===== config.mk =====
export PLATFORM = asap7
export DESIGN_NAME = card_dispatch_arbiter_flat
export DESIGN_NICKNAME = d
export VERILOG_FILES = /design/src/rtl/card_dispatch_arbiter_if.sv /design/src/rtl/card_dispatch_arbiter.sv /design/src/flat_wrapper.sv
export SDC_FILE = /design/constraint.sdc
export NUM_CORES = 1
export LEC_CHECK = 0
export BUFFER_PORTS_ARGS = -buffer_cell BUFx4_ASAP7_75t_R
export CORE_ASPECT_RATIO = 1.5
export CORE_MARGIN = 1
export CORE_UTILIZATION = 35
export CORNER = WC
export CTS_BUF_LIST = BUFx16f_ASAP7_75t_R
export CTS_CLUSTER_DIAMETER = 25
export CTS_CLUSTER_SIZE = 10
export DETAILED_ROUTE_END_ITERATION = 7
export GPL_TIMING_DRIVEN = 0
export PLACE_DENSITY = 0.69
export SYNTH_ARGS = -nofsm -noshare
export SYNTH_HDL_FRONTEND = slang
export SYNTH_SLANG_ARGS = --single-unit

===== constraint.sdc =====
# times in ps, capacitances in fF
create_clock -name i_clk -period 330 [get_ports i_clk]
set_clock_uncertainty 15 [all_clocks]
set_input_delay 33 -clock i_clk [delete_from_list [all_inputs] [get_ports i_clk]]
set_output_delay 33 -clock i_clk [all_outputs]
set_load 0.5 [all_outputs]

===== src/rtl/card_dispatch_arbiter_if.sv =====
// card_dispatch_arbiter_if: game-side, hand-side and deck-side signals of the card dispatch arbiter.
interface card_dispatch_arbiter_if #(
    parameter int CARD_W = 4
);
    logic              i_deal_start;
    logic              i_player_req;
    logic              i_dealer_req;
    logic [2:0]        i_player_count;
    logic [2:0]        i_dealer_count;
    logic              i_reveal;
    logic              o_deck_req;
    logic              i_deck_valid;
    logic [CARD_W-1:0] i_deck_card;
    logic [CARD_W-1:0] o_card;
    logic              o_player_we;
    logic              o_dealer_we;
    logic              o_player_ack;
    logic              o_dealer_ack;
    logic              o_player_nack;
    logic              o_dealer_nack;
    logic              o_hole_hidden;
    logic              o_deal_done;
    logic              o_busy;
    logic              o_error;

    modport slave (
        input  i_deal_start, i_player_req, i_dealer_req, i_player_count, i_dealer_count,
               i_reveal, i_deck_valid, i_deck_card,
        output o_deck_req, o_card, o_player_we, o_dealer_we, o_player_ack, o_dealer_ack,
               o_player_nack, o_dealer_nack, o_hole_hidden, o_deal_done, o_busy, o_error
    );

    modport master (
        output i_deal_start, i_player_req, i_dealer_req, i_player_count, i_dealer_count,
               i_reveal, i_deck_valid, i_deck_card,
        input  o_deck_req, o_card, o_player_we, o_dealer_we, o_player_ack, o_dealer_ack,
               o_player_nack, o_dealer_nack, o_hole_hidden, o_deal_done, o_busy, o_error
    );
endinterface


===== src/rtl/card_dispatch_arbiter.sv =====
// card_dispatch_arbiter: sole owner of the deck draw port; sequences the opening deal and arbitrates hits.
module card_dispatch_arbiter #(
    parameter int CARD_W    = 4,
    parameter int MAX_CARDS = 5,
    parameter int TIMEOUT   = 16
) (
    input logic                    i_clk,
    input logic                    i_reset,
    card_dispatch_arbiter_if.slave bus
);
    localparam int CNT_W = $clog2(TIMEOUT + 1);

    typedef enum logic [1:0] {IDLE, REQ, WAIT, DELIVER} state_t;

    state_t            state_q, state_d;
    logic              deal_q, deal_d;
    logic [1:0]        idx_q, idx_d;
    logic              rr_q, rr_d;
    logic              tgt_q, tgt_d;
    logic [CNT_W-1:0]  cnt_q, cnt_d;
    logic [CARD_W-1:0] card_q, card_d;
    logic              player_we_q, player_we_d;
    logic              dealer_we_q, dealer_we_d;
    logic              player_ack_q, player_ack_d;
    logic              dealer_ack_q, dealer_ack_d;
    logic              player_nack_q, player_nack_d;
    logic              dealer_nack_q, dealer_nack_d;
    logic              hole_q, hole_d;
    logic              done_q, done_d;
    logic              error_q, error_d;

    // rr_q / tgt_q: 1 means dealer. Ties go to whoever was not granted last.
    logic grant_dealer, grant_full, dlv_dealer;
    assign grant_dealer = bus.i_dealer_req & (~bus.i_player_req | ~rr_q);
    assign grant_full   = grant_dealer ? (32'(bus.i_dealer_count) >= MAX_CARDS)
                                       : (32'(bus.i_player_count) >= MAX_CARDS);
    assign dlv_dealer   = deal_q ? idx_q[0] : tgt_q;

    always_comb begin
        state_d       = state_q;
        deal_d        = deal_q;
        idx_d         = idx_q;
        rr_d          = rr_q;
        tgt_d         = tgt_q;
        cnt_d         = cnt_q;
        card_d        = card_q;
        player_we_d   = 1'b0;
        dealer_we_d   = 1'b0;
        player_ack_d  = 1'b0;
        dealer_ack_d  = 1'b0;
        player_nack_d = 1'b0;
        dealer_nack_d = 1'b0;
        done_d        = 1'b0;
        hole_d        = hole_q & ~bus.i_reveal;
        error_d       = error_q;
        case (state_q)
            IDLE: begin
                if (bus.i_deal_start) begin
                    deal_d  = 1'b1;
                    idx_d   = 2'd0;
                    hole_d  = 1'b0;
                    state_d = REQ;
                end else if (bus.i_player_req | bus.i_dealer_req) begin
                    rr_d = grant_dealer;
                    if (grant_full) begin
                        player_nack_d = ~grant_dealer;
                        dealer_nack_d = grant_dealer;
                    end else begin
                        tgt_d   = grant_dealer;
                        state_d = REQ;
                    end
                end
            end
            REQ: begin
                cnt_d   = '0;
                state_d = WAIT;
            end
            WAIT: begin
                if (bus.i_deck_valid) begin
                    card_d       = bus.i_deck_card;
                    player_we_d  = ~dlv_dealer;
                    dealer_we_d  = dlv_dealer;
                    player_ack_d = ~deal_q & ~dlv_dealer;
                    dealer_ack_d = ~deal_q & dlv_dealer;
                    state_d      = DELIVER;
                    if (deal_q && idx_q == 2'd3) begin
                        hole_d = 1'b1;
                        done_d = 1'b1;
                    end
                end else if (cnt_q == CNT_W'(TIMEOUT - 1)) begin
                    error_d = 1'b1;
                    deal_d  = 1'b0;
                    state_d = IDLE;
                end else begin
                    cnt_d = cnt_q + 1'b1;
                end
            end
            DELIVER: begin
                if (deal_q && idx_q != 2'd3) begin
                    idx_d   = idx_q + 2'd1;
                    state_d = REQ;
                end else begin
                    deal_d  = 1'b0;
                    state_d = IDLE;
                end
            end
            default: state_d = IDLE;
        endcase
    end

    always_ff @(posedge i_clk or posedge i_reset) begin
        if (i_reset) begin
            state_q       <= IDLE;
            deal_q        <= 1'b0;
            idx_q         <= 2'd0;
            rr_q          <= 1'b1;
            tgt_q         <= 1'b0;
            cnt_q         <= '0;
            card_q        <= '0;
            player_we_q   <= 1'b0;
            dealer_we_q   <= 1'b0;
            player_ack_q  <= 1'b0;
            dealer_ack_q  <= 1'b0;
            player_nack_q <= 1'b0;
            dealer_nack_q <= 1'b0;
            hole_q        <= 1'b0;
            done_q        <= 1'b0;
            error_q       <= 1'b0;
        end else begin
            state_q       <= state_d;
            deal_q        <= deal_d;
            idx_q         <= idx_d;
            rr_q          <= rr_d;
            tgt_q         <= tgt_d;
            cnt_q         <= cnt_d;
            card_q        <= card_d;
            player_we_q   <= player_we_d;
            dealer_we_q   <= dealer_we_d;
            player_ack_q  <= player_ack_d;
            dealer_ack_q  <= dealer_ack_d;
            player_nack_q <= player_nack_d;
            dealer_nack_q <= dealer_nack_d;
            hole_q        <= hole_d;
            done_q        <= done_d;
            error_q       <= error_d;
        end
    end

    assign bus.o_deck_req    = state_q == REQ;
    assign bus.o_busy        = state_q != IDLE;
    assign bus.o_card        = card_q;
    assign bus.o_player_we   = player_we_q;
    assign bus.o_dealer_we   = dealer_we_q;
    assign bus.o_player_ack  = player_ack_q;
    assign bus.o_dealer_ack  = dealer_ack_q;
    assign bus.o_player_nack = player_nack_q;
    assign bus.o_dealer_nack = dealer_nack_q;
    assign bus.o_hole_hidden = hole_q;
    assign bus.o_deal_done   = done_q;
    assign bus.o_error       = error_q;
endmodule


===== src/flat_wrapper.sv =====
// flat-port wrapper written by rule: the top's interface ports become plain ports
module card_dispatch_arbiter_flat 
#(
    parameter int CARD_W    = 4,
    parameter int MAX_CARDS = 5,
    parameter int TIMEOUT   = 16
)
  (i_clk, i_reset, bus_i_deal_start, bus_i_player_req, bus_i_dealer_req, bus_i_player_count, bus_i_dealer_count, bus_i_reveal, bus_i_deck_valid, bus_i_deck_card, bus_o_deck_req, bus_o_card, bus_o_player_we, bus_o_dealer_we, bus_o_player_ack, bus_o_dealer_ack, bus_o_player_nack, bus_o_dealer_nack, bus_o_hole_hidden, bus_o_deal_done, bus_o_busy, bus_o_error);
  card_dispatch_arbiter_if #(.CARD_W(CARD_W)) bus_i ();
  input logic i_clk;
  input logic i_reset;
  input wire logic [$bits(bus_i.i_deal_start)-1:0] bus_i_deal_start;
  input wire logic [$bits(bus_i.i_player_req)-1:0] bus_i_player_req;
  input wire logic [$bits(bus_i.i_dealer_req)-1:0] bus_i_dealer_req;
  input wire logic [$bits(bus_i.i_player_count)-1:0] bus_i_player_count;
  input wire logic [$bits(bus_i.i_dealer_count)-1:0] bus_i_dealer_count;
  input wire logic [$bits(bus_i.i_reveal)-1:0] bus_i_reveal;
  input wire logic [$bits(bus_i.i_deck_valid)-1:0] bus_i_deck_valid;
  input wire logic [$bits(bus_i.i_deck_card)-1:0] bus_i_deck_card;
  output wire logic [$bits(bus_i.o_deck_req)-1:0] bus_o_deck_req;
  output wire logic [$bits(bus_i.o_card)-1:0] bus_o_card;
  output wire logic [$bits(bus_i.o_player_we)-1:0] bus_o_player_we;
  output wire logic [$bits(bus_i.o_dealer_we)-1:0] bus_o_dealer_we;
  output wire logic [$bits(bus_i.o_player_ack)-1:0] bus_o_player_ack;
  output wire logic [$bits(bus_i.o_dealer_ack)-1:0] bus_o_dealer_ack;
  output wire logic [$bits(bus_i.o_player_nack)-1:0] bus_o_player_nack;
  output wire logic [$bits(bus_i.o_dealer_nack)-1:0] bus_o_dealer_nack;
  output wire logic [$bits(bus_i.o_hole_hidden)-1:0] bus_o_hole_hidden;
  output wire logic [$bits(bus_i.o_deal_done)-1:0] bus_o_deal_done;
  output wire logic [$bits(bus_i.o_busy)-1:0] bus_o_busy;
  output wire logic [$bits(bus_i.o_error)-1:0] bus_o_error;
  assign bus_i.i_deal_start = bus_i_deal_start;
  assign bus_i.i_player_req = bus_i_player_req;
  assign bus_i.i_dealer_req = bus_i_dealer_req;
  assign bus_i.i_player_count = bus_i_player_count;
  assign bus_i.i_dealer_count = bus_i_dealer_count;
  assign bus_i.i_reveal = bus_i_reveal;
  assign bus_i.i_deck_valid = bus_i_deck_valid;
  assign bus_i.i_deck_card = bus_i_deck_card;
  assign bus_o_deck_req = bus_i.o_deck_req;
  assign bus_o_card = bus_i.o_card;
  assign bus_o_player_we = bus_i.o_player_we;
  assign bus_o_dealer_we = bus_i.o_dealer_we;
  assign bus_o_player_ack = bus_i.o_player_ack;
  assign bus_o_dealer_ack = bus_i.o_dealer_ack;
  assign bus_o_player_nack = bus_i.o_player_nack;
  assign bus_o_dealer_nack = bus_i.o_dealer_nack;
  assign bus_o_hole_hidden = bus_i.o_hole_hidden;
  assign bus_o_deal_done = bus_i.o_deal_done;
  assign bus_o_busy = bus_i.o_busy;
  assign bus_o_error = bus_i.o_error;
  card_dispatch_arbiter #(.CARD_W(CARD_W), .MAX_CARDS(MAX_CARDS), .TIMEOUT(TIMEOUT)) u_core (.i_clk(i_clk), .i_reset(i_reset), .bus(bus_i));
endmodule

==> results.yml, run 1 <==
run_status:
  outcome: "finished with violations"
  violations: "setup timing"
cts:
  clock_sinks: 25
  clk_latency_ps: 51
  cts_buffers: 3
  ctsLongestPathBuffers: 2
  cts_tree: "done"
  clkTransAtPathRegs_ps: 16
  root_buffer: "BUFx16f"
  htree_levels: 1
power:
  p_leak_nw: 324
  powerDensity_mw_per_mm2: 12600
  peakVddDrop_mv: 3.81
critical_path:
  crit_slowest_cell: "DFFASRHQNx1"
  cp_max_fo: 8
  worstSetupEndpointType: "register"
  crit_family: "buffers and inverters"
  cp_num_buf_inv: 3
  timing.critical_path.cells: "BUFx6f, BUFx12f, OR3x1, BUFx6f, NAND2x1, OA21x2"
  worstPathRequired_ps: 335
  cp.arrival_ps: 349
  crit_path_max_incr_delay_ps: 99
  crit_type: "reg2reg"
  startpoint_type: "register"
  crit_top_cell: "BUFx6f"
timing:
  tightestPinTransition_ps: 120
  fin_ws_ps: -14.3
  setup-violations-final: 10
  hold_viol_final: 0
  grt_setup_unrepaired: "true"
  slew_viol_final: 0
  setup_tns_ps: -107
  fin_crit_ps: 344
  fmax_ghz: 2.90
  post-route-period-util_pct: 104
  max-slew-margin-rel_pct: 62.6
floorplan:
  die_x_um: 8.13
  die_y_um: 11.2
  ios: 32
  dieArea_sq_um: 91.1
  start_util_pct: 36.3
  fp-row-count: 33
  coreArea_sq_um: 54.4
placed_design:
  dp_hpwl_um: 274
  io_buffers: 30
  place_congestion: 0.511
  placed_cells: 264
cells_and_area:
  flow.area_growth_from_synthesis_pct: 47.0
  layout-drive-gt1-share_pct: 41.0
  final_cells: 283
  fin_nets: 235
  fillerInstances: 293
  diodes: 0
grt:
  groute.usage.overall_pct: 5.19
  grt_max_degree: 14
  grt_pass1_wl_um: 611
  globalRouteOverflowTotal: 0
  grt_pass1_vias: 1420
detailed_routing:
  drtAntennaViolNets: 0
  drc: 0
  wire_per_inst_um: 1.29
  viasPerCell: 5.20
  via_count: 1471
  drt_iter0_drc: 36
  first_pass_iters: 2
  wl_um: 366
synthesis:
  synth_cell_type_count: 29
  synth_ff_type: "DFFASRHQNx1"
  synth.avg_cell_area_sq_um: 0.139
  syn_area_sq_um: 19.7
  synth_area_leaders: "DFFASRHQNx1 (48%), OA21x2 (5.7%), INVx1 (5.5%)"
  async_reset_ff_share_pct: 100
  yosysTopAreaCellShare_pct: 48.0
  synthCells: 142
  yosys_register_bits: 25
  yosys.area.top_type: "DFFASRHQNx1"
  seq_area_frac_synth_pct: 48.0
  ys_warn_count: 1
  synth.top_cells.by_count: "DFFASRHQNx1 (25), INVx1 (25), OA21x2 (11)"
hold_path:
  worstHoldPathType: "in2async"
run:
  cap_violations: 0
## layout by cell type, fill, tap and decap left out, drive strengths merged
master     count
BUF           59
INV           27
DFFASRHQN     25
TIEHI         25
OA21          11
NAND2         10
OAI21          9
AO21           9
OR3            8
NOR2           5
AND2           4
AND3           4
OR2            4
OA211          3
OR4            3
AND4           3
OR5            2
AO22           2
AOI21          1
AO221          1
AOI22          1
NAND3          1
## area by class of cell
cell class,count,area (sq um),area share (%)
clock buffer,3,0.962,3.31
sequential,25,9.48,32.6
buffer,7,0.962,3.31
timing repair buffer,49,4.93,17.0
multi-input combinational,81,8.41,29.0
inverter,26,1.22,4.22
tie,25,1.09,3.77
tap,66,1.92,6.63
clock inverter,1,0.0437,0.151
## cells by family after synthesis
kind of cell,after synthesis,share of synthesized area [%]
other,1,0.222
DFF,25,48.0
buffers and inverters,35,10.1
and+or+nand+nor,44,21.5
AOI/OAI and AO/OA,37,20.2
## report_power, final
part	total (mW)	internal, mW	switching (mW)
Combinational	0.184	0.104	0.0796
Sequential	0.107	0.0876	0.0195
Clock	0.0735	0.0497	0.0238
Total	0.365	0.241	0.123
## metal layers
metal  GRT usage, %  up-vias  routed length, um
M7                0        -                  0
M6                0        0                  0
M5             1.47        0                 10
M4             1.99       15                 27
M3             11.9       52                199
M2             9.71      814                128
M1                -      590                  -
## flip-flops by register name, summed over array words and instances, names as in the netlist
| name | flops |
|---|---|
| u_core.bus.o_dealer_nack | 1 |
| u_core.bus.o_dealer_ack | 1 |
| u_core.bus.o_dealer_we | 1 |
| u_core.idx_q | 2 |
| u_core.cnt_q | 5 |
| u_core.deal_q | 1 |
| u_core.bus.o_deal_done | 1 |
| u_core.tgt_q | 1 |
| u_core.bus.o_hole_hidden | 1 |
| u_core.bus.o_player_we | 1 |
| u_core.bus.o_card | 4 |
| u_core.state_q | 2 |
| u_core.bus.o_player_ack | 1 |
| u_core.rr_q | 1 |
| u_core.bus.o_error | 1 |
| u_core.bus.o_player_nack | 1 |
## per-stage QoR
step / cell area [sq um] / power [mW] / hold WS [ps] / utilization [%] / setup slack, ps
5_1_grt: 29.0 / 0.379 / 6.58 / 53.4 / -23.3
3_5_place_dp: 26.3 / 0.262 / 49.8 / 48.3 / -35.9
6_report: 29.0 / 0.365 / 7.31 / 53.4 / -14.3
4_1_cts: 28.7 / 0.359 / 6.94 / 52.8 / -14.9
3_3_place_gp: 26.0 / 0.260 / 49.8 / 47.8 / -36.7
2_1_floorplan: 21.0 / 0.224 / 19.1 / - / -17.6
## worst reg2reg max path: stages, from the launching register on
cell and delay, ps:
DFFASRHQNx1 99, BUFx6f 40, BUFx12f 27, OR3x1 45, BUFx6f 35, NAND2x1 19
OA21x2 34
## final timing paths
| path | slack [ps] | start | depth (start not counted) | to |
|---|---|---|---|---|
| max | -14 | u_core.state_q[1] | 6 | u_core.bus.o_card[0] |
| min | 7 | i_reset | 2 | u_core.deal_q |
| max reg2reg | -14 | u_core.state_q[1] | 6 | u_core.bus.o_card[0] |
| min reg2reg | 67 | u_core.bus.o_error | 1 | u_core.bus.o_error |
| max in group asynchronous | 191 | i_reset | 3 | u_core.rr_q |
| min in group i_clk | 8 | bus_i_player_req | 2 | u_core.bus.o_player_nack |
## repair_timing
item,4_1_cts,5_1_grt
pin swaps,10,9
setup endpoints to repair,14,16
resized for setup,11,5
hold endpoints to repair,3,0
hold buffers,1,0
setup buffers,13,3
No activity file was read; power rests on OpenSTA's default activity.
==> run 2: changes to the inputs <==
--- a/config.mk
+++ b/config.mk
@@ -15,7 +15,7 @@
 export CTS_CLUSTER_SIZE = 10
 export DETAILED_ROUTE_END_ITERATION = 7
 export GPL_TIMING_DRIVEN = 0
-export PLACE_DENSITY = 0.69
+export PLACE_DENSITY = 0.57
 export SYNTH_ARGS = -nofsm -noshare
 export SYNTH_HDL_FRONTEND = slang
 export SYNTH_SLANG_ARGS = --single-unit
==> run 2 against run 1 <==
  * The run still ends with setup timing unresolved
  * Routed wire length down 0.82%
  * Final cell count down 0.35%
  * Global-route usage about the same
  * Power up 0.64%
  * Worst setup slack worse by 3.3 ps
  * Flip-flop and latch count unchanged
  * Critical path depth unchanged
  * Sequential power about the same
  * Combinational power about the same
  * Critical endpoint is now u_core.bus.o_card[3]
==> results.yml, run 2 (synthesis results as in run 1) <==
power:
  powerDensity_mw_per_mm2: 12700
  p_leak_nw: 318
  peakVddDrop_mv: 3.81
critical_path:
  cp_max_fo: 7
  cp_num_buf_inv: 3
  cp.arrival_ps: 353
  timing.critical_path.cells: "BUFx6f, BUFx12f, OR3x1, BUFx6f, NAND2x1, OA21x2"
  crit_top_cell: "BUFx6f"
  worstPathRequired_ps: 335
  crit_slowest_cell: "DFFASRHQNx1"
  worstSetupEndpointType: "register"
  startpoint_type: "register"
  crit_family: "buffers and inverters"
  crit_path_max_incr_delay_ps: 99
  crit_type: "reg2reg"
cts:
  clk_latency_ps: 51
  cts_buffers: 3
  cts_tree: "done"
  clkTransAtPathRegs_ps: 16
  clock_sinks: 25
  htree_levels: 1
  root_buffer: "BUFx16f"
  ctsLongestPathBuffers: 2
grt:
  grt_pass1_wl_um: 625
  grt_use_m4_pct: 1.72
  groute.usage.overall_pct: 5.15
  grt_max_degree: 15
  grt_pass1_vias: 1446
  grt_util_m2_pct: 10.1
  globalRouteOverflowTotal: 0
  grt_use_m3_pct: 11.6
  grt_busiest_layer: "M3"
cells_and_area:
  largest_reg_flops: 5
  max_flop_register: "u_core.cnt_q"
  fin_nets: 234
  final_common_cell: "BUFx4"
  diodes: 0
  final_cells: 282
  fin_util_pct: 53.3
  layout-drive-gt1-share_pct: 41.2
  flow.area_growth_from_synthesis_pct: 46.8
  final_cell_mix: "BUFx4 (29), DFFASRHQNx1 (25), TIEHIx1 (25)"
floorplan:
  ios: 32
  die_y_um: 11.2
  start_util_pct: 36.3
  die_x_um: 8.13
  dieArea_sq_um: 91.1
  fp-row-count: 33
  coreArea_sq_um: 54.4
timing:
  tightestPinTransition_ps: 97.4
  setup-violations-final: 9
  hold_viol_final: 0
  fin_ws_ps: -17.6
  max-slew-margin-rel_pct: 69.6
  fmax_ghz: 2.88
  fin_crit_ps: 348
  slew_viol_final: 0
  post-route-period-util_pct: 105
  grt_setup_unrepaired: "true"
detailed_routing:
  wire_per_inst_um: 1.29
  via_count: 1453
  wl_m2_um: 135
  wl_m3_um: 193
  viasPerCell: 5.15
  wl_um: 363
  drt_iter0_drc: 38
  drtAntennaViolNets: 0
  m4WireLength_um: 24
  first_pass_iters: 2
  drc: 0
placed_design:
  dp_hpwl_um: 286
  placed_cells: 263
  io_buffers: 30
  place_congestion: 0.493
run_status:
  outcome: "finished with violations"
  violations: "setup timing"
run:
  cap_violations: 0
hold_path:
  worstHoldPathType: "in2reg"
## run 2: power by group
group	internal (mW)	switching, mW	leakage [nW]
clock	0.0497	0.0241	21.6
sequential	0.0876	0.0190	55.2
combinational	0.106	0.0806	241
total	0.243	0.124	318
## run 2: metrics by stage
stage / area, sq um / hold slack [ps] / setup slack, ps / total power [mW] / TNS, ps
detailed placement: 26.1 / 49.6 / -34.7 / 0.262 / -241
floorplan: 21.0 / 19.1 / -17.6 / 0.224 / -76.9
global route: 29.0 / 7.82 / -26.0 / 0.380 / -181
CTS: 28.6 / 6.55 / -17.2 / 0.358 / -123
finish: 29.0 / 7.07 / -17.6 / 0.367 / -108
global placement: 26.0 / 50.5 / -34.1 / 0.260 / -217
## run 2: cell type report
type / count / area (sq um)
clock buffers: 3 / 0.962
inverters: 26 / 1.27
multi-input cells: 81 / 8.57
flip-flops and latches: 25 / 9.48
clock inverters: 1 / 0.0437
plain buffers: 6 / 0.816
fillers: 296 / 25.4
repair buffers: 49 / 4.83
well taps: 66 / 1.92
tie cells: 25 / 1.09
## run 2: what timing repair did
action | 4_1_cts | 5_1_grt
gates resized for setup | 11 | 8
pin swaps | 8 | 6
endpoints found under the hold margin | 10 | 0
setup buffers | 12 | 5
hold buffers | 2 | 0
endpoints found under the setup margin | 14 | 18
## run 2: worst paths after layout
kind / slack, ps / cells past startpoint / to / startpoint
min in group asynchronous: 23 / 3 / u_core.bus.o_deal_done / i_reset
worst max-delay path: -18 / 6 / u_core.bus.o_card[3] / u_core.state_q[1]
max in group asynchronous: 197 / 4 / u_core.cnt_q[4] / i_reset
worst min-delay path: 7 / 2 / u_core.bus.o_player_nack / bus_i_player_req
worst min register to register: 66 / 1 / u_core.bus.o_error / u_core.bus.o_error
worst max register to register: -18 / 6 / u_core.bus.o_card[3] / u_core.state_q[1]
## run 2: layer usage
metal | share of wire, % | vias to the layer above
M7 | 0 | -
M6 | 0 | 0
M5 | 2.5 | 0
M4 | 6.6 | 10
M3 | 53 | 64
M2 | 37 | 791
M1 | - | 588
## run 2: worst register-to-register path: stages, from the launching register on
cell and delay [ps]:
DFFASRHQNx1 99, BUFx6f 41, BUFx12f 29, OR3x1 46, BUFx6f 34, NAND2x1 19, OA21x2 34
==> run 3: changes to the inputs <==
==> constraint.sdc (replaced) <==
# times in ps, capacitances in fF
create_clock -name i_clk -period 330 [get_ports i_clk]
set_clock_uncertainty 15 [all_clocks]
set_input_delay 66 -clock i_clk [delete_from_list [all_inputs] [get_ports i_clk]]
set_output_delay 66 -clock i_clk [all_outputs]
set_load 0.5 [all_outputs]
==> run 3 against run 2 <==
  * Global-route usage up 0.16 points
  * Die area did not move
  * Clock power increased by 0.5%
  * Worst setup slack got worse by 4.7 ps
  * Combinational power is 11% higher
  * Critical path depth down 2
  * Highest routed layer unchanged
  * The flow still finishes with violations (setup timing)
  * Fmax shrank 1.3%
  * Sequential power hardly changed
  * Cell area up 2.8%
  * Worst hold slack better by 21 ps
  * Via count is 1.9% higher
==> results.yml, run 3 (synthesis results as in run 1) <==
critical_path:
  timing.critical_path.cells: "BUFx6f, BUFx12f, NAND2x2, BUFx6f"
  crit_slowest_cell: "DFFASRHQNx1"
  crit_top_cell: "BUFx6f"
  crit_path_max_incr_delay_ps: 99
  crit_type: "reg2out"
  reg2reg_depth: 6
  path_depth: 4
  cp_num_buf_inv: 3
  worstPathRequired_ps: 249
  cp.arrival_ps: 271
  worstSetupEndpointType: "primary output"
  startpoint_type: "register"
  cp_max_fo: 5
  crit_family: "flip-flops"
grt:
  grt_pass1_vias: 1460
  grt_max_degree: 15
  grt_pass1_wl_um: 637
  globalRouteOverflowTotal: 0
  groute.usage.overall_pct: 5.31
cts:
  cts_buffers: 3
  cts_tree: "done"
  htree_levels: 1
  ctsLongestPathBuffers: 2
  clock_sinks: 25
  clkTransAtPathRegs_ps: 16
  clk_latency_ps: 51
  root_buffer: "BUFx16f"
  hold_buffers: 0
cells_and_area:
  fin_nets: 237
  fin_util_pct: 54.8
  final_common_cell: "BUFx4"
  diodes: 0
  final_cell_mix: "BUFx4 (28), DFFASRHQNx1 (25), TIEHIx1 (25)"
  flow.area_growth_from_synthesis_pct: 51.0
  regArea_sq_um: 9.48
  multi_input_area_sq_um: 8.69
  max_flop_register: "u_core.cnt_q"
  largest_reg_flops: 5
  stdcell_area_sq_um: 29.8
  fillerInstances: 306
  layout-drive-gt1-share_pct: 42.9
timing:
  post-route-period-util_pct: 107
  fmax_ghz: 2.84
  tightestPinTransition_ps: 94.7
  max-slew-margin-rel_pct: 70.4
  setup-violations-final: 16
  hold_viol_final: 0
  slew_viol_final: 0
  fin_crit_ps: 352
  grt_setup_unrepaired: "true"
  fin_ws_ps: -22.3
detailed_routing:
  drt_iter0_drc: 23
  wl_um: 374
  via_count: 1480
  wire_per_inst_um: 1.31
  drc: 0
  viasPerCell: 5.19
  drtAntennaViolNets: 0
  first_pass_iters: 2
run_status:
  outcome: "finished with violations"
  violations: "setup timing"
run:
  cap_violations: 0
power:
  p_leak_nw: 338
  peakVddDrop_mv: 3.86
  powerDensity_mw_per_mm2: 13100
  total_power_uw: 390
floorplan:
  dieArea_sq_um: 91.1
  die_y_um: 11.2
  coreArea_sq_um: 54.4
  fp-row-count: 33
  die_x_um: 8.13
  start_util_pct: 36.3
  ios: 32
placed_design:
  dp_hpwl_um: 286
  place_congestion: 0.493
  place_area_sq_um: 26.1
  io_buffers: 30
hold_path:
  worstHoldPathType: "in2reg"
  holdPathStages: 2
-- run 3: cell count changes in the layout (fill, tap and decap cells not counted) --
cell / delta
BUFx12f: +2
BUFx2: -1
BUFx3: +1
BUFx4: -1
BUFx6f: +2
INVx2: +1
INVx4: -1
NAND2x1: -2
NAND2x2: +2
-- run 3: worst paths after layout --
check,start,to,slack [ps]
max in group asynchronous,i_reset,u_core.cnt_q[4],191
min reg2reg,u_core.bus.o_error,u_core.bus.o_error,66
max reg2reg,u_core.state_q[1],u_core.bus.o_card[1],-19
min in group asynchronous,i_reset,u_core.bus.o_dealer_nack,30
min,bus_i_deck_valid,u_core.bus.o_player_we,29
max,u_core.state_q[1],bus_o_busy,-22
-- run 3: cell type report --
type	count	share of cell area, %
tie	25	3.67
tap	66	6.46
multi-input combinational	81	29.2
clock inverter	1	0.147
inverter	26	4.16
clock buffer	3	3.23
sequential	25	31.8
buffer	7	3.62
timing repair buffer	51	17.8
-- run 3: layer usage --
metal | wire, um | vias to the layer above | track usage (%)
M1 | - | 594 | -
M2 | 136 | 814 | 10.2
M3 | 203 | 62 | 12.1
M4 | 23 | 10 | 1.86
M5 | 9 | 0 | 1.43
M6 | 0 | 0 | 0
M7 | 0 | - | 0
-- run 3: where the power goes --
group / switching [mW] / internal, mW
registers: 0.0204 / 0.0876
logic: 0.0853 / 0.122
clock network: 0.0245 / 0.0497
-- run 3: through the flow --
step	std cells	setup TNS, ps	hold WS, ps	setup WS (ps)
final	285	-245	28.5	-22.3
after global routing	285	-363	29.1	-28.2
after CTS	279	-264	27.3	-24.4
after detailed placement	263	-262	67.0	-34.7
after global placement	262	-236	66.9	-34.1
after floorplan	166	-76.9	52.1	-17.6
-- run 3: repair_timing --
action                                  in CTS  in global routing
pin swaps                                   15                  9
endpoints found under the setup margin      15                 22
gates resized for setup                     24                  6
setup buffers                               14                  6
